Note: the PDK is modified. The flow below ran on ASAP7 with modified .lib files, in which the cells' delays, pin capacitances and power were randomly rescaled. The results are therefore not those of the original ASAP7. The other PDK files (.lef, .gds, wire RC) are unchanged.

## src/rtl/pwm_mode_select.sv

```systemverilog
// rtl/pwm_mode_select.sv - debounced, period-aligned PWM group selector (optional SWITCH_BLANK_EN)
module pwm_mode_select #(
    parameter int NUM_MODES       = 4,
    parameter int NUM_CH          = 3,
    parameter int DEBOUNCE_CYCLES = 16,
    parameter int TICK_TIMEOUT    = 1024
) (
    input  logic                        clk,
    input  logic                        reset,
    input  logic [NUM_MODES-1:0]        sw,
    input  logic [NUM_MODES*NUM_CH-1:0] mode_pwm,
    input  logic                        period_tick,
    output logic [NUM_CH-1:0]           pwm_out,
    output logic [NUM_MODES-1:0]        active_mode,
    output logic                        pending,
    output logic                        sel_error
);

    localparam int DW = $clog2(DEBOUNCE_CYCLES + 1);
    localparam logic [DW-1:0] DEB_MAX = DW'(DEBOUNCE_CYCLES);
    localparam int TW = (TICK_TIMEOUT > 0) ? $clog2(TICK_TIMEOUT + 1) : 1;
    localparam logic [TW-1:0] TO_LAST = TW'((TICK_TIMEOUT > 0) ? TICK_TIMEOUT - 1 : 0);
    localparam bit TO_EN = (TICK_TIMEOUT > 0);
    localparam logic [NUM_MODES-1:0] ONE = NUM_MODES'(1);

`ifdef SWITCH_BLANK_EN
    typedef enum logic [1:0] {RUN, PEND, BLANK} state_t;
`else
    typedef enum logic [0:0] {RUN, PEND} state_t;
`endif

    logic [NUM_MODES-1:0] sw_m, sw_s, sw_prev, req;
    logic [DW-1:0]        deb_cnt;
    logic                 stable, sw_onehot;
    state_t               state, state_nx;
    logic [NUM_MODES-1:0] active_nx;
    logic [TW-1:0]        tcnt, tcnt_nx;
    logic                 timeout_hit;
    logic [NUM_CH-1:0]    sel_lanes;

    assign stable      = (sw_s == sw_prev);
    assign sw_onehot   = (sw_s != '0) && ((sw_s & (sw_s - ONE)) == '0);
    assign timeout_hit = TO_EN && (tcnt == TO_LAST);
    assign pending     = (state != RUN);

    // Synchronise the switches, count stable cycles, accept a validated request
    always_ff @(posedge clk or negedge reset) begin
        if (!reset) begin
            sw_m      <= '0;
            sw_s      <= '0;
            sw_prev   <= '0;
            deb_cnt   <= '0;
            req       <= '0;
            sel_error <= 1'b0;
        end else begin
            sw_m    <= sw;
            sw_s    <= sw_m;
            sw_prev <= sw_s;
            if (!stable)
                deb_cnt <= '0;
            else if (deb_cnt != DEB_MAX)
                deb_cnt <= deb_cnt + 1'b1;
            // Only accept when the value is still unchanged this cycle
            if (stable && (deb_cnt == DEB_MAX)) begin
                req       <= sw_onehot ? sw_s : '0;
                sel_error <= !sw_onehot;
            end
        end
    end

    // Mode FSM state, active group and timeout counter registers
    always_ff @(posedge clk or negedge reset) begin
        if (!reset) begin
            state       <= RUN;
            active_mode <= '0;
            tcnt        <= '0;
        end else begin
            state       <= state_nx;
            active_mode <= active_nx;
            tcnt        <= tcnt_nx;
        end
    end

    // Next-state: wait in PEND for a period boundary (or timeout) before switching
    always_comb begin
        state_nx  = state;
        active_nx = active_mode;
        tcnt_nx   = tcnt;
        case (state)
            RUN: begin
                if (req != active_mode) begin
                    state_nx = PEND;
                    tcnt_nx  = '0;
                end
            end
            PEND: begin
                if (req == active_mode) begin
                    state_nx = RUN;
                end else if (period_tick || timeout_hit) begin
                    active_nx = req;
`ifdef SWITCH_BLANK_EN
                    state_nx  = BLANK;
`else
                    state_nx  = RUN;
`endif
                end else begin
                    tcnt_nx = tcnt + 1'b1;
                end
            end
`ifdef SWITCH_BLANK_EN
            BLANK: begin
                if (period_tick)
                    state_nx = RUN;
            end
`endif
            default: state_nx = RUN;
        endcase
    end

    // Pick the lanes of the active group; nothing when no group is active
    always_comb begin
        sel_lanes = '0;
        for (int m = 0; m < NUM_MODES; m++) begin
            if (active_mode[m])
                sel_lanes = sel_lanes | mode_pwm[m*NUM_CH +: NUM_CH];
        end
    end

    // Registered output stage
    always_ff @(posedge clk or negedge reset) begin
        if (!reset) begin
            pwm_out <= '0;
        end else begin
`ifdef SWITCH_BLANK_EN
            pwm_out <= (state == BLANK) ? '0 : sel_lanes;
`else
            pwm_out <= sel_lanes;
`endif
        end
    end

endmodule
```

## config.mk

```make
export PLATFORM = asap7
export DESIGN_NAME = pwm_mode_select
export DESIGN_NICKNAME = d
export VERILOG_FILES = /design/src/rtl/pwm_mode_select.sv
export SDC_FILE = /design/constraint.sdc
export NUM_CORES = 1
export LEC_CHECK = 0
export ABC_AREA = 1
export BUFFER_PORTS_ARGS = -buffer_cell BUFx2_ASAP7_75t_R
export CORE_MARGIN = 1
export CORE_UTILIZATION = 30
export CORNER = TC
export DETAILED_ROUTE_END_ITERATION = 10
export PLACE_DENSITY = 0.49
export SLEW_MARGIN = 20
export SYNTH_ARGS = -nofsm -noshare
export SYNTH_HDL_FRONTEND = slang
export SYNTH_SLANG_ARGS = --single-unit
export TC_NLDM_LIB_FILES = /design/modified/asap7sc7p5t_AO_RVT_TT_nldm_211120.lib /design/modified/asap7sc7p5t_INVBUF_RVT_TT_nldm_220122.lib /design/modified/asap7sc7p5t_OA_RVT_TT_nldm_211120.lib /design/modified/asap7sc7p5t_SIMPLE_RVT_TT_nldm_211120.lib /design/modified/asap7sc7p5t_SEQ_RVT_TT_nldm_220123.lib
```

## constraint.sdc

```tcl
# times in ps, capacitances in fF
create_clock -name clk -period 700 [get_ports clk]
set_input_delay 35 -clock clk [delete_from_list [all_inputs] [get_ports clk]]
set_output_delay 35 -clock clk [all_outputs]
set_load 5 [all_outputs]
```

## asap7_excerpts/config.mk

```make
# Excerpt of asap7/config.mk
# The design's config.mk overrides what is set with ?=.
export DONT_USE_CELLS          = *x1p*_ASAP7* *xp*_ASAP7*
export DONT_USE_CELLS          += SDF* ICG*
export MIN_ROUTING_LAYER       ?= M2
export MIN_CLK_ROUTING_LAYER   ?= M4
export MAX_ROUTING_LAYER       ?= M7
```

## asap7_excerpts/tech.lef

```lef
# Excerpt of asap7/lef/asap7_tech_1x_201209.lef
LAYER M1
  TYPE ROUTING ;
  DIRECTION VERTICAL ;
  PITCH 0.036 ;
  WIDTH 0.018 ;
END M1
LAYER M2
  TYPE ROUTING ;
  DIRECTION HORIZONTAL ;
  WIDTH 0.018 ;
  PITCH 0.045 0.036 ;
END M2
LAYER M3
  TYPE ROUTING ;
  DIRECTION VERTICAL ;
  PITCH 0.036 ;
  WIDTH 0.018 ;
END M3
LAYER M4
  TYPE ROUTING ;
  DIRECTION HORIZONTAL ;
  PITCH 0.048 ;
  WIDTH 0.024 ;
END M4
LAYER M5
  TYPE ROUTING ;
  DIRECTION VERTICAL ;
  PITCH 0.048 ;
  WIDTH 0.024 ;
END M5
LAYER M6
  TYPE ROUTING ;
  DIRECTION HORIZONTAL ;
  PITCH 0.064 ;
  WIDTH 0.032 ;
END M6
LAYER M7
  TYPE ROUTING ;
  DIRECTION VERTICAL ;
  PITCH 0.064 ;
  WIDTH 0.032 ;
  TYPE ROUTING ;
  DIRECTION VERTICAL ;
END M7
# Excerpt of asap7/lef/asap7sc7p5t_28_R_1x_220121a.lef
SITE asap7sc7p5t
  CLASS CORE ;
  SIZE 0.054 BY 0.270 ;
END asap7sc7p5t
```

## asap7_excerpts/setRC.tcl

```tcl
# Excerpt of asap7/setRC.tcl
# kohm/um and fF/um, for estimates until the routed wires are extracted.
set_layer_rc -layer M2 -resistance 4.62311E-02 -capacitance 1.84542E-01
set_layer_rc -layer M3 -resistance 3.63251E-02 -capacitance 1.53955E-01
set_layer_rc -layer M4 -resistance 2.03083E-02 -capacitance 1.89434E-01
set_layer_rc -layer M5 -resistance 1.93005E-02 -capacitance 1.71593E-01
set_layer_rc -layer M6 -resistance 1.18619E-02 -capacitance 1.76146E-01
set_layer_rc -layer M7 -resistance 1.25311E-02 -capacitance 1.47030E-01
set_wire_rc -signal -resistance 3.23151E-02 -capacitance 1.73323E-01
set_wire_rc -clock -resistance 5.13971E-02 -capacitance 1.44549E-01
```

## asap7_excerpts/modified/cells.lib

```liberty
/* Modified .lib (not the original ASAP7 values) */
/* An excerpt, not the whole library; the values are the modified ones that the flow read. Cells:
   for some kinds of gate, the type with the most instances after synthesis of the first run. Some
   cells of the worst setup path after synthesis of the first run are included. Delay tables are
   given for some arcs of that path, cut to the rows and columns near its slews and loads. The other
   tables are samples, cut to their first index points. All files have the units and conditions of
   the first. Everything else is left out. */
/* /design/modified/asap7sc7p5t_AO_RVT_TT_nldm_211120.lib (modified) */
library (asap7sc7p5t_AO_RVT_TT_nldm_211120) {
  delay_model : table_lookup;
  capacitive_load_unit (1,ff);
  leakage_power_unit : "1pW";
  time_unit : "1ps";
  voltage_unit : "1V";
  nom_voltage : 0.7;
  lu_table_template (delay_template_7x7_x1) {
    variable_1 : input_net_transition;
    variable_2 : total_output_net_capacitance;
  }
  cell (AOI21x1_ASAP7_75t_R) {
    area : 0.11664;
    leakage_power () {
      value : 101.567;
    }
    pin (Y) {
      direction : output;
      function : "(!A1 * !B) + (!A2 * !B)";
      timing () {
        related_pin : "A2";
        timing_sense : negative_unate;
        timing_type : combinational;
        cell_rise (delay_template_7x7_x1) {
          index_1 ("10, 20");
          index_2 ("1.44, 2.88, 5.76, 11.52");
          values ( \
            "12.4603, 17.2832, 26.9, 46.0591", \
            "14.7659, 19.6228, 29.2354, 48.3919" \
          );
        }
      }
    }
    pin (A1) {
      direction : input;
      capacitance : 1.30165;
    }
    pin (A2) {
      direction : input;
      capacitance : 1.12705;
    }
    pin (B) {
      direction : input;
      capacitance : 1.32721;
    }
  }
}
/* /design/modified/asap7sc7p5t_INVBUF_RVT_TT_nldm_220122.lib (modified) */
library (asap7sc7p5t_INVBUF_RVT_TT_nldm_211120) {
  lu_table_template (delay_template_7x7_x1) {
    variable_1 : input_net_transition;
    variable_2 : total_output_net_capacitance;
  }
  power_lut_template (power_template_7x7_x1) {
    variable_1 : input_transition_time;
    variable_2 : total_output_net_capacitance;
  }
  cell (BUFx12f_ASAP7_75t_R) {
    area : 0.26244;
    leakage_power () {
      value : 540.24;
    }
    pin (Y) {
      direction : output;
      function : "A";
      timing () {
        related_pin : "A";
        timing_sense : positive_unate;
        timing_type : combinational;
        cell_rise (delay_template_7x7_x1) {
          index_1 ("20, 40");
          index_2 ("5.76, 11.52");
          values ( \
            "17.9727, 20.2632", \
            "22.3052, 24.6551" \
          );
        }
      }
    }
    pin (A) {
      direction : input;
      capacitance : 2.20231;
    }
  }
  cell (INVx1_ASAP7_75t_R) {
    area : 0.04374;
    leakage_power () {
      value : 36.3227;
    }
    pin (Y) {
      direction : output;
      function : "!A";
      timing () {
        related_pin : "A";
        timing_sense : negative_unate;
        timing_type : combinational;
        cell_rise (delay_template_7x7_x1) {
          index_1 ("5, 10, 20");
          index_2 ("0.72, 1.44, 2.88");
          values ( \
            "6.83808, 9.74284, 15.4197", \
            "8.61237, 11.4997, 17.1398", \
            "11.4773, 15.1159, 20.953" \
          );
        }
      }
      internal_power () {
        related_pin : "A";
        rise_power (power_template_7x7_x1) {
          index_1 ("5, 10, 20");
          index_2 ("0.72, 1.44");
          values ( \
            "0.0814559, 0.0835872", \
            "0.0778788, 0.0798895", \
            "0.0766245, 0.0778955" \
          );
        }
      }
    }
    pin (A) {
      direction : input;
      capacitance : 0.657124;
    }
  }
}
/* /design/modified/asap7sc7p5t_OA_RVT_TT_nldm_211120.lib (modified) */
library (asap7sc7p5t_OA_RVT_TT_nldm_211120) {
  lu_table_template (delay_template_7x7_x1) {
    variable_1 : input_net_transition;
    variable_2 : total_output_net_capacitance;
  }
  cell (OAI21x1_ASAP7_75t_R) {
    area : 0.11664;
    leakage_power () {
      value : 85.4519;
    }
    pin (Y) {
      direction : output;
      function : "(!A1 * !A2) + (!B)";
      timing () {
        related_pin : "A1";
        timing_sense : negative_unate;
        timing_type : combinational;
        cell_rise (delay_template_7x7_x1) {
          index_1 ("5, 10, 20");
          index_2 ("0.72, 1.44");
          values ( \
            "12.088, 15.4222", \
            "13.8629, 17.2306", \
            "17.5444, 21.0869" \
          );
        }
      }
    }
    pin (A1) {
      direction : input;
      capacitance : 1.00116;
    }
    pin (A2) {
      direction : input;
      capacitance : 0.857247;
    }
    pin (B) {
      direction : input;
      capacitance : 1.12562;
    }
  }
}
/* /design/modified/asap7sc7p5t_SIMPLE_RVT_TT_nldm_211120.lib (modified) */
library (asap7sc7p5t_SIMPLE_RVT_TT_nldm_211120) {
  lu_table_template (delay_template_7x7_x1) {
    variable_1 : input_net_transition;
    variable_2 : total_output_net_capacitance;
  }
  power_lut_template (power_template_7x7_x1) {
    variable_1 : input_transition_time;
    variable_2 : total_output_net_capacitance;
  }
  cell (AND3x1_ASAP7_75t_R) {
    area : 0.08748;
    leakage_power () {
      value : 66.5016;
    }
    pin (Y) {
      direction : output;
      function : "(A * B * C)";
      timing () {
        related_pin : "A";
        timing_sense : positive_unate;
        timing_type : combinational;
        cell_rise (delay_template_7x7_x1) {
          index_1 ("5, 10");
          index_2 ("0.72, 1.44, 2.88");
          values ( \
            "27.598, 32.3639, 40.5143", \
            "29.2307, 34.0562, 42.113" \
          );
        }
      }
    }
    pin (A) {
      direction : input;
      capacitance : 0.631038;
    }
    pin (B) {
      direction : input;
      capacitance : 0.591726;
    }
    pin (C) {
      direction : input;
      capacitance : 0.59095;
    }
  }
  cell (NAND2x1_ASAP7_75t_R) {
    area : 0.08748;
    leakage_power () {
      value : 68.4266;
    }
    pin (Y) {
      direction : output;
      function : "(!A) + (!B)";
      timing () {
        related_pin : "B";
        timing_sense : negative_unate;
        timing_type : combinational;
        cell_fall (delay_template_7x7_x1) {
          index_1 ("10, 20, 40, 80");
          index_2 ("0.72, 1.44, 2.88, 5.76");
          values ( \
            "6.59642, 8.32235, 11.6757, 18.3865", \
            "8.2748, 10.6181, 14.374, 21.0483", \
            "10.452, 13.6884, 18.7654, 26.5313", \
            "12.9447, 17.3242, 24.3165, 34.8714" \
          );
        }
      }
      internal_power () {
        related_pin : "B";
        rise_power (power_template_7x7_x1) {
          index_1 ("5, 10");
          index_2 ("0.72, 1.44");
          values ( \
            "0.118276, 0.122981", \
            "0.113623, 0.117309" \
          );
        }
      }
    }
    pin (A) {
      direction : input;
      capacitance : 1.01989;
    }
    pin (B) {
      direction : input;
      capacitance : 1.02004;
    }
  }
  cell (NAND2x2_ASAP7_75t_R) {
    area : 0.1458;
    pin (Y) {
      direction : output;
      function : "(!A) + (!B)";
      timing () {
        related_pin : "A";
        timing_sense : negative_unate;
        timing_type : combinational;
        cell_rise (delay_template_7x7_x1) {
          index_1 ("5, 10, 20, 40");
          index_2 ("1.44, 2.88, 5.76, 11.52, 23.04");
          values ( \
            "8.34948, 10.8087, 15.4382, 24.7601, 43.302", \
            "9.72122, 12.1469, 16.9209, 26.2227, 44.7746", \
            "12.6733, 15.1389, 19.8741, 29.1985, 47.7841", \
            "17.1642, 20.4796, 25.9897, 35.4122, 53.7541" \
          );
        }
      }
      timing () {
        related_pin : "B";
        timing_sense : negative_unate;
        timing_type : combinational;
        cell_rise (delay_template_7x7_x1) {
          index_1 ("20, 40");
          index_2 ("2.88, 5.76, 11.52");
          values ( \
            "13.7046, 18.4691, 27.822", \
            "18.3436, 24.3665, 34.0296" \
          );
        }
      }
    }
    pin (A) {
      direction : input;
      capacitance : 1.97971;
    }
    pin (B) {
      direction : input;
      capacitance : 2.10071;
    }
  }
  cell (NOR2x1_ASAP7_75t_R) {
    area : 0.08748;
    leakage_power () {
      value : 45.1345;
    }
    pin (Y) {
      direction : output;
      function : "(!A * !B)";
    }
    pin (A) {
      direction : input;
      capacitance : 1.13154;
    }
    pin (B) {
      direction : input;
      capacitance : 1.14941;
    }
  }
  cell (NOR2x2_ASAP7_75t_R) {
    area : 0.1458;
    pin (Y) {
      direction : output;
      function : "(!A * !B)";
      timing () {
        related_pin : "A";
        timing_sense : negative_unate;
        timing_type : combinational;
        cell_fall (delay_template_7x7_x1) {
          index_1 ("10, 20, 40, 80, 160");
          index_2 ("2.88, 5.76, 11.52");
          values ( \
            "11.6153, 15.9518, 24.5032", \
            "14.7834, 19.1389, 27.6448", \
            "19.7193, 25.1944, 34.0123", \
            "26.3368, 33.9622, 45.7193", \
            "35.7549, 46.0234, 62.1053" \
          );
        }
      }
    }
    pin (A) {
      direction : input;
      capacitance : 2.18179;
    }
    pin (B) {
      direction : input;
      capacitance : 2.31744;
    }
  }
  cell (OR3x1_ASAP7_75t_R) {
    area : 0.08748;
    leakage_power () {
      value : 50.3811;
    }
    pin (Y) {
      direction : output;
      function : "(A) + (B) + (C)";
      timing () {
        related_pin : "A";
        timing_sense : positive_unate;
        timing_type : combinational;
        cell_rise (delay_template_7x7_x1) {
          index_1 ("5, 10");
          index_2 ("0.72, 1.44, 2.88");
          values ( \
            "11.8412, 14.5648, 19.7408", \
            "13.3326, 16.0511, 21.2352" \
          );
        }
      }
    }
    pin (A) {
      direction : input;
      capacitance : 0.461377;
    }
    pin (B) {
      direction : input;
      capacitance : 0.431388;
    }
    pin (C) {
      direction : input;
      capacitance : 0.431611;
    }
  }
  cell (TIEHIx1_ASAP7_75t_R) {
    area : 0.04374;
    leakage_power () {
      value : 0.68393;
    }
    pin (H) {
      direction : output;
      function : "1";
    }
  }
  cell (XNOR2x2_ASAP7_75t_R) {
    area : 0.16038;
    leakage_power () {
      value : 113.538;
    }
    pin (Y) {
      direction : output;
      function : "(A * B) + (!A * !B)";
      timing () {
        related_pin : "A";
        timing_sense : positive_unate;
        timing_type : combinational;
        when : "B";
        cell_rise (delay_template_7x7_x1) {
          index_1 ("5, 10, 20");
          index_2 ("1.44, 2.88, 5.76");
          values ( \
            "21.4503, 25.0704, 31.2872", \
            "22.5813, 26.2009, 32.4189", \
            "24.7835, 28.391, 34.5859" \
          );
        }
      }
    }
    pin (A) {
      direction : input;
      capacitance : 1.03101;
    }
    pin (B) {
      direction : input;
      capacitance : 0.996769;
    }
  }
}
/* /design/modified/asap7sc7p5t_SEQ_RVT_TT_nldm_220123.lib (modified) */
library (asap7sc7p5t_SEQ_RVT_TT_nldm_220123) {
  lu_table_template (delay_template_7x7) {
    variable_1 : input_net_transition;
    variable_2 : total_output_net_capacitance;
  }
  power_lut_template (passive_power_template_7x1) {
    variable_1 : input_transition_time;
  }
  cell (DFFASRHQNx1_ASAP7_75t_R) {
    area : 0.37908;
    leakage_power () {
      value : 262.585;
    }
    pin (QN) {
      direction : output;
      function : "IQN";
      timing () {
        related_pin : "CLK";
        timing_sense : non_unate;
        timing_type : rising_edge;
        cell_rise (delay_template_7x7) {
          index_1 ("5, 10");
          index_2 ("1.44, 2.88");
          values ( \
            "67.2024, 77.3519", \
            "69.2528, 79.4092" \
          );
        }
      }
    }
    pin (CLK) {
      direction : input;
      capacitance : 0.45827;
      internal_power () {
        when : "(!D * !RESETN * !SETN * !QN)";
        rise_power (passive_power_template_7x1) {
          index_1 ("5, 10");
          values ( \
            "0.253663, 0.250903" \
          );
        }
      }
    }
    pin (D) {
      direction : input;
      capacitance : 0.556062;
    }
    pin (RESETN) {
      direction : input;
      capacitance : 0.732392;
    }
    pin (SETN) {
      direction : input;
      capacitance : 1.06866;
    }
    ff (IQN,IQNN) {
      clear : "!SETN";
      clocked_on : "CLK";
      next_state : "!D";
      preset : "!RESETN";
    }
  }
}
```

(results with the modified .lib)
# Cells and area after synthesis of the first run, for the excerpt's cell types
# lib_cell count total_area_um2
set synth_cell_usage {}
lappend synth_cell_usage {NAND2x1 61 5.336}
lappend synth_cell_usage {DFFASRHQNx1 41 15.542}
lappend synth_cell_usage {INVx1 40 1.750}
lappend synth_cell_usage {NOR2x1 18 1.575}
lappend synth_cell_usage {NAND2x2 13 1.895}
lappend synth_cell_usage {AOI21x1 8 0.933}
lappend synth_cell_usage {AND3x1 7 0.612}
lappend synth_cell_usage {XNOR2x2 6 0.962}
lappend synth_cell_usage {OAI21x1 4 0.467}
lappend synth_cell_usage {NOR2x2 2 0.292}
lappend synth_cell_usage {BUFx12f 1 0.262}
lappend synth_cell_usage {OR3x1 1 0.087}
lappend synth_cell_usage {TIEHIx1 1 0.044}
lappend synth_cell_usage {{other types (11)} 25 3.266}
lappend synth_cell_usage {{all cells} 228 33.024}

# Slew, load and delay along the worst setup path after synthesis of the first run
# OpenSTA, ideal clock, no wires.
dict set report synth_path_start {
  kind {reg2reg}
  launch_clk_at_ps 0.0
}
# lib_cell arc edge_in_out input_transition_ps fanout output_load_fF arc_delay_ps
set synth_arcs {}
lappend synth_arcs {DFFASRHQNx1 CLK->QN rise->rise 0.0 2 2.76 74.5}
lappend synth_arcs {NOR2x2 A->Y rise->fall 45.5 3 4.07 23.0}
lappend synth_arcs {NAND2x2 A->Y fall->rise 24.2 7 7.38 23.8}
lappend synth_arcs {NOR2x2 A->Y rise->fall 33.2 5 6.35 24.0}
lappend synth_arcs {NAND2x2 B->Y fall->rise 27.9 3 3.43 16.5}
lappend synth_arcs {NAND2x1 B->Y rise->fall 20.7 1 1.13 9.7}
lappend synth_arcs {AOI21x1 A2->Y fall->rise 11.1 3 4.24 22.1}
lappend synth_arcs {BUFx12f A->Y rise->rise 38.5 10 9.72 23.6}
lappend synth_arcs {NAND2x1 B->Y rise->fall 12.0 1 1.90 9.9}
lappend synth_arcs {NAND2x2 A->Y fall->rise 13.2 1 0.56 9.2}
dict set report synth_path_end {
  t_arrival_ps 236.2
  required_ps 677.7
  path_slack_ps 441.4
}

(results with the modified .lib)
==> key figures, run 1 <==
Die
  – Row cnt: 38
  – Horiz. Die Dim: around 12 um
  – Die Span Y: ~12 um
  – IO Pins: 28
  – Core area: between 100 and 150 um^2
  – Initial Util: between 30% and 40%
  – Die area: roughly 160 um^2

Detailed routing
  – Vias: a little under 2,000
  – DRC Markers: 0
  – DR WL/cell: 1.28 um
  – Antenna Nets Post-Route: 0
  – Number of vias per cell: roughly 5.1
  – Initial DRC Count: 30
  – TritonRoute pass-1 iters: 2
  – Drt total wl: between 500 and 600 um

Status
  – Outcome: finished, violations left
  – Failing checks: negative hold slack

Setup path
  – CP startpoint: tcnt[1]$_DFFE_PN0P_
  – R2R cell count: 8
  – Required time of the critical path: between 700 and 800 ps
  – R2R setup slack: a little under 400 ps
  – R2r endpoint: tcnt[3]$_DFFE_PN0P_
  – Setup crit start kind: flip-flop
  – WP data arrival: about 330 ps
  – FF-to-FF Start: tcnt[1]$_DFFE_PN0P_
  – Crit path kind: reg -> reg
  – CP max FO: 12
  – Kind of end point of the critical path: flip-flop
  – Crit path to: tcnt[3]$_DFFE_PN0P_

Synthesis
  – Cell variety after synth: 24
  – Avg Cell Area, Syn: between 0.1 and 0.15 um^2
  – Synth Instances: 228
  – Mapped Area: about 33 um^2
  – Flip-flop and latch count after synthesis: a little over 40
  – Ys Warns: 1
  – Post-synth top area cell: DFFASRHQNx1
  – Post-synth top area share: a little under half
  – Top cells by area, synth: DFFASRHQNx1 47%, NAND2x1 16%, NAND2x2 5.7%
  – Post-synthesis sequential area ratio: about 47%

Finish
  – Most frequent cells in the layout: 61 x NAND2x1, 47 x BUFx2, 41 x DFFASRHQNx1, 41 x TIEHIx1, 40 x INVx1
  – Commonest non-fill, non-tap cell in the layout: NAND2x1
  – Finished layout cell area: between 40 and 50 um^2
  – Fillers: around 570
  – Final net count: between 300 and 400
  – Antenna diodes: 0
  – Share of cells above drive strength 1: approximately a quarter
  – Syn-to-layout area delta: 22.6%

STA
  – Ratio of final minimum period to clock period: a little over two fifths
  – TNS Setup: 0 ps
  – Max-slew headroom: roughly 48%
  – Highest clock rate: between 3 and 4 GHz
  – Final Hold Fails: 10
  – Final Critical Period: 305 ps
  – Unrepaired setup endpoints after global routing: false
  – Final WS setup: approximately 400 ps
  – Clock skew: 4.85 ps
  – Finish-stage setup viols: 0
  – Worst-Margin Slew: approximately 170 ps
  – Min Hold Slack: -3.84 ps
  – Max-slew violation count: 0

Flow run
  – Max-cap violations: 0

Clocking
  – Num CTS Buffers: 5
  – Clk sinks: 41
  – Clk slew on worst S/H paths: ~35 ps
  – Root Buffer: BUFx2
  – H-tree depth: 2
  – Worst-Skew Late Latency: between 40 and 50 ps
  – Post-CTS Resized: 0
  – CTS tree: built
  – Clk buf depth: 2

Power
  – Pleak: approximately 20 nW
  – Pwr dens: about 2400 nW/um^2
  – Maximum VDD drop: around 0.90 mV

GRT
  – Pin count of the biggest net entering global routing: 42
  – First-pass GRT wire length: between 800 and 900 um
  – Vias in the first global route: about 2,000
  – Total track usage: between 4 and 5%
  – Grt ovf: 0

Placement
  – DP Worst Slack: roughly 400 ps
  – GP Congestion: 0.512
  – # port buffers: 27
  – Post-DP Area: about 38 um^2
  – HPWL after DPL: ~370 um

Hold path
  – Worst hold path type: in -> async
## cells in the mapped netlist (all sizes together)
master,count
OA21,2
TIEHI,1
NOR2,20
OR3,1
NAND3,3
AOI21,8
AO22,3
AO221,3
AND2,1
XOR2,6
INV,41
AOI22,1
XNOR2,6
OAI21,4
NAND2,74
AO21,3
DFFASRHQN,41
AND3,7
BUF,3
## metal layers
| layer | GRT usage [%] | vias to the layer above | routed length (um) |
|---|---|---|---|
| M7 | 0 | - | 0 |
| M4 | 1.54 | 18 | 27 |
| M1 | - | 813 | - |
| M2 | 9.89 | 1103 | 216 |
| M6 | 0 | 0 | 0 |
| M3 | 8.63 | 51 | 243 |
| M5 | 1.22 | 0 | 13 |
## logic make-up (layout without fill, tap and decap cells)
kind of cell              count (synthesis)  count (layout)  synth area share (%)
DFF                                      41              41                  47.1
AOI/OAI and AO/OA                        24              24                  8.61
buffers and inverters                    44              90                  6.98
and+or+nand+nor                         106             106                  31.4
xor gates and xnor gates                 12              12                  5.83
other                                     1              41                 0.132
## power breakdown
part           switching, W  internal [W]
Combinational    0.00000506    0.00000362
Sequential      0.000000999     0.0000409
Clock             0.0000234     0.0000217
## critical path: stages (launching register included)
cell and delay [ps]:
DFFASRHQNx1 89, NOR2x2 23, NAND2x2 25, NOR2x2 25
NAND2x2 18, NAND2x1 10, AOI21x1 55, NAND2x1 23
NAND2x2 13
## state kept, by name, indices dropped and copies added, names as in the netlist
| name | cells |
|---|---|
| tcnt | 11 |
| deb_cnt | 5 |
| active_mode | 4 |
| req | 4 |
| sw_m | 4 |
| sw_prev | 4 |
| sw_s | 4 |
| pwm_out | 3 |
| pending | 1 |
| sel_error | 1 |
## cell type report
cell class / count / area [um^2] / area share, %
tap: 76 / 2.22 / 5.48
tie: 41 / 1.79 / 4.43
clock buffer: 7 / 0.919 / 2.27
timing repair buffer: 42 / 3.06 / 7.56
inverter: 41 / 1.81 / 4.47
sequential: 41 / 15.5 / 38.4
multi-input combinational: 142 / 15.1 / 37.4
## what timing repair did
action	CTS	global route
setup buffers	0	0
endpoints found under the setup margin	0	0
endpoints found under the hold margin	7	1
hold buffers	14	1
## metrics by stage
stage	total power (W)	cells	util, %
after detailed placement	0.0000511	368	36.0
final	0.0000956	390	37.9
after global placement	0.0000510	368	36.0
after floorplan	0.0000478	268	-
after CTS	0.0000965	389	37.8
after global routing	0.0000994	390	37.9
## worst min-delay path by stage
stage                from  slack (ps)                    endpoint  depth (start not counted)
global route        sw[3]         0.5           sw_m[3]$_DFF_PN0_                          3
global placement    sw[2]          37           sw_m[2]$_DFF_PN0_                          1
CTS                 reset           4      deb_cnt[2]$_DFFE_PN0P_                          1
floorplan           reset          10  active_mode[0]$_DFFE_PN0P_                          0
finish              reset          -4      deb_cnt[2]$_DFFE_PN0P_                          1
detailed placement  sw[1]          37           sw_m[1]$_DFF_PN0_                          1
Power figures use the tool's default switching activity.
==> inputs of run 2 (changes only) <==
--- a/config.mk
+++ b/config.mk
@@ -11,7 +11,7 @@
 export CORE_UTILIZATION = 30
 export CORNER = TC
 export DETAILED_ROUTE_END_ITERATION = 10
-export PLACE_DENSITY = 0.49
+export PLACE_DENSITY = 0.51
 export SLEW_MARGIN = 20
 export SYNTH_ARGS = -nofsm -noshare
 export SYNTH_HDL_FRONTEND = slang
==> constraint.sdc (replaced) <==
# times in ps, capacitances in fF
create_clock -name clk -period 270 [get_ports clk]
set_input_delay 13.5 -clock clk [delete_from_list [all_inputs] [get_ports clk]]
set_output_delay 13.5 -clock clk [all_outputs]
set_load 5 [all_outputs]
(results with the modified .lib)
==> run 2 against run 1 <==
The run now ends clean. Setup slack worse by 380 ps. Flip-flop and latch count stayed put. Combinational power grew to 3.4 times the previous value. Total power is 130% higher. Largest cell class unchanged. Register-to-register slack worse by 380 ps.
==> key figures, run 2 (synthesized netlist as in run 1, its figures left out) <==
Finish
  – Multi-input logic area: 15.1 um^2 (unchanged)
  – Share of cells above drive strength 1: 34.1% (+8.6 points)
  – Largest Register: tcnt
  – Syn-to-layout area delta: 31.4%
  – Finished layout cell area: 43.4 um^2 (+7.2%)
  – Most frequent cells in the layout: 67 x BUFx2, 61 x NAND2x1, 41 x DFFASRHQNx1, 41 x TIEHIx1, 40 x INVx1
  – Final net count: 373 (+12%)
  – Fillers: 594 (+4.6%)
  – Max reg flops: 11 (unchanged)
  – Commonest non-fill, non-tap cell in the layout: BUFx2
  – Biggest regs: tcnt: 11 flops, deb_cnt: 5 flops
  – Antenna diodes: 0 (unchanged)
  – Register area: 15.5 um^2 (unchanged)

Detailed routing
  – Antenna Nets Post-Route: 0 (unchanged)
  – Drt total wl: 535 um (+6.8%)
  – Initial DRC Count: 31 (+3.3%)
  – DR WL/cell: 1.24 um (-3.4%)
  – Number of vias per cell: 4.87 (-4.4%)
  – Vias: 2,098 (+5.7%)
  – TritonRoute pass-1 iters: 2 (unchanged)
  – DRC Markers: 0 (unchanged)

Status
  – Outcome: finished clean

Die
  – Row cnt: 38 (unchanged)
  – Die area: 156 um^2 (unchanged)
  – Die Span Y: 12.5 um (unchanged)
  – Core area: 107 um^2 (unchanged)
  – Horiz. Die Dim: 12.5 um (unchanged)
  – IO Pins: 28 (unchanged)
  – Initial Util: 30.9% (unchanged)

Setup path
  – R2r endpoint: tcnt[6]$_DFFE_PN0P_
  – CP max FO: 6 (-6)
  – Required time of the critical path: 298 ps (-431 ps)
  – R2R setup slack: 13 ps (-382 ps)
  – Setup crit start kind: flip-flop
  – WP data arrival: 285 ps (-49 ps)
  – Kind of end point of the critical path: flip-flop
  – Crit path kind: reg -> reg
  – CP startpoint: req[1]$_DFFE_PN0P_
  – FF-to-FF Start: req[1]$_DFFE_PN0P_
  – Crit path to: tcnt[6]$_DFFE_PN0P_
  – R2R cell count: 8 (unchanged)

STA
  – Clock skew: 5.99 ps (+1.15 ps)
  – Final Hold Fails: 0 (-10)
  – Max-slew violation count: 0 (unchanged)
  – Min Hold Slack: 2.04 ps (+5.88 ps)
  – Final Critical Period: 257 ps (-48.3 ps)
  – Finish-stage setup viols: 0 (unchanged)
  – Ratio of final minimum period to clock period: 95.0% (+51 points)
  – Unrepaired setup endpoints after global routing: false
  – Worst-Margin Slew: 136 ps (-29.5 ps)
  – Highest clock rate: 3.90 GHz (+19%)
  – Max-slew headroom: 57.5% (+9.2 points)
  – Final WS setup: 13.4 ps (-382 ps)
  – TNS Setup: 0 ps (unchanged)

Placement
  – GP Congestion: 0.512 (-0.18%)
  – HPWL after DPL: 385 um (+4.6%)
  – # port buffers: 27 (unchanged)
  – DP Worst Slack: 17.3 ps (-383 ps)
  – Post-DP Area: 39.9 um^2 (+3.6%)

GRT
  – Total track usage: 4.63% (+0.28 points)
  – First-pass GRT wire length: 938 um (+6.6%)
  – Grt ovf: 0 (unchanged)
  – Vias in the first global route: 2,201 (+8.0%)
  – Pin count of the biggest net entering global routing: 36 (-14%)

Clocking
  – Clk slew on worst S/H paths: 37 ps (+2 ps)
  – Num CTS Buffers: 5 (unchanged)
  – CTS tree: built
  – Root Buffer: BUFx2
  – H-tree depth: 2 (unchanged)
  – Worst-Skew Late Latency: 48 ps (about the same)
  – Post-CTS Resized: 0 (unchanged)
  – Clk sinks: 41 (unchanged)
  – Clk buf depth: 2 (unchanged)

Power
  – Cell Int Power: 0.000145 W (+120%)
  – Overall Power: 0.000223 W (+130%)
  – Pleak: 23.0 nW (+15%)
  – Reg power frac: 48.2% (+4.4 points)
  – Switch Pwr: 0.0000783 W (+170%)
  – Sw Share: 35.1% (+4.3 points)
  – Maximum VDD drop: 2.42 mV (+170%)
  – Pwr dens: 5140 nW/um^2 (+120%)
  – Comb power frac: 13.1% (+4.0 points)
  – Clk network pwr share: 38.6% (-8.5 points)

Flow run
  – Max-cap violations: 0 (unchanged)

Hold path
  – Worst hold path type: in -> reg
-- run 2: changes by cell type in the layout (fill, tap and decap cells not counted), sizes merged --
cell,before,now
INV,41,43
BUF,49,88
-- run 2: metrics by stage --
stage | instances | utilization, %
after global placement | 384 | 37.3
after floorplan | 268 | -
after detailed placement | 384 | 37.3
after CTS | 427 | 40.3
after global routing | 431 | 40.6
final | 431 | 40.6
-- run 2: critical path: stages, from the launching register on --
cell and delay, ps:
DFFASRHQNx1 85, XOR2x2 41, NOR2x1 14, NAND2x2 19, INVx1 14, AOI21x1 14, BUFx3 25, NAND2x1 13
NAND2x2 10
-- run 2: how the worst min path moves through the flow --
stage / start / depth (start not counted) / end
after detailed placement: sw[1] / 1 / sw_m[1]$_DFF_PN0_
after global placement: sw[1] / 1 / sw_m[1]$_DFF_PN0_
after floorplan: reset / 0 / active_mode[0]$_DFFE_PN0P_
after global routing: mode_pwm[10] / 4 / pwm_out[1]$_DFF_PN0_
after CTS: mode_pwm[2] / 4 / pwm_out[2]$_DFF_PN0_
final: mode_pwm[10] / 4 / pwm_out[1]$_DFF_PN0_
-- run 2: area by class of cell --
cell class / count / area share (%)
multi-input cells: 142 / 34.9
well taps: 76 / 5.11
tie cells: 41 / 4.13
repair buffers: 82 / 14.4
clock buffers: 6 / 1.11
clock inverters: 2 / 0.336
flip-flops and latches: 41 / 35.8
inverters: 41 / 4.17
-- run 2: power groups by stage --
stage	clock network, W	logic, W	registers (W)
floorplan	0	0.0000119	0.000112
global placement	0	0.0000224	0.000111
detailed placement	0	0.0000225	0.000111
CTS	0.0000890	0.0000295	0.000108
global route	0.0000938	0.0000315	0.000108
finish	0.0000862	0.0000293	0.000108
-- run 2: timing repair --
action	4_1_cts	5_1_grt
endpoints found under the hold margin	49	0
endpoints found under the setup margin	0	6
hold buffers	35	0
setup buffers	0	4
-- run 2: metal layers --
metal	track usage [%]	up-vias	part of all wire, %	wire [um]
M7	0	-	0	0
M6	0	0	0	0
M5	1.16	0	3.0	16
M4	1.62	16	5.6	30
M3	9.29	48	48	257
M2	10.5	1140	43	231
M1	-	894	-	-
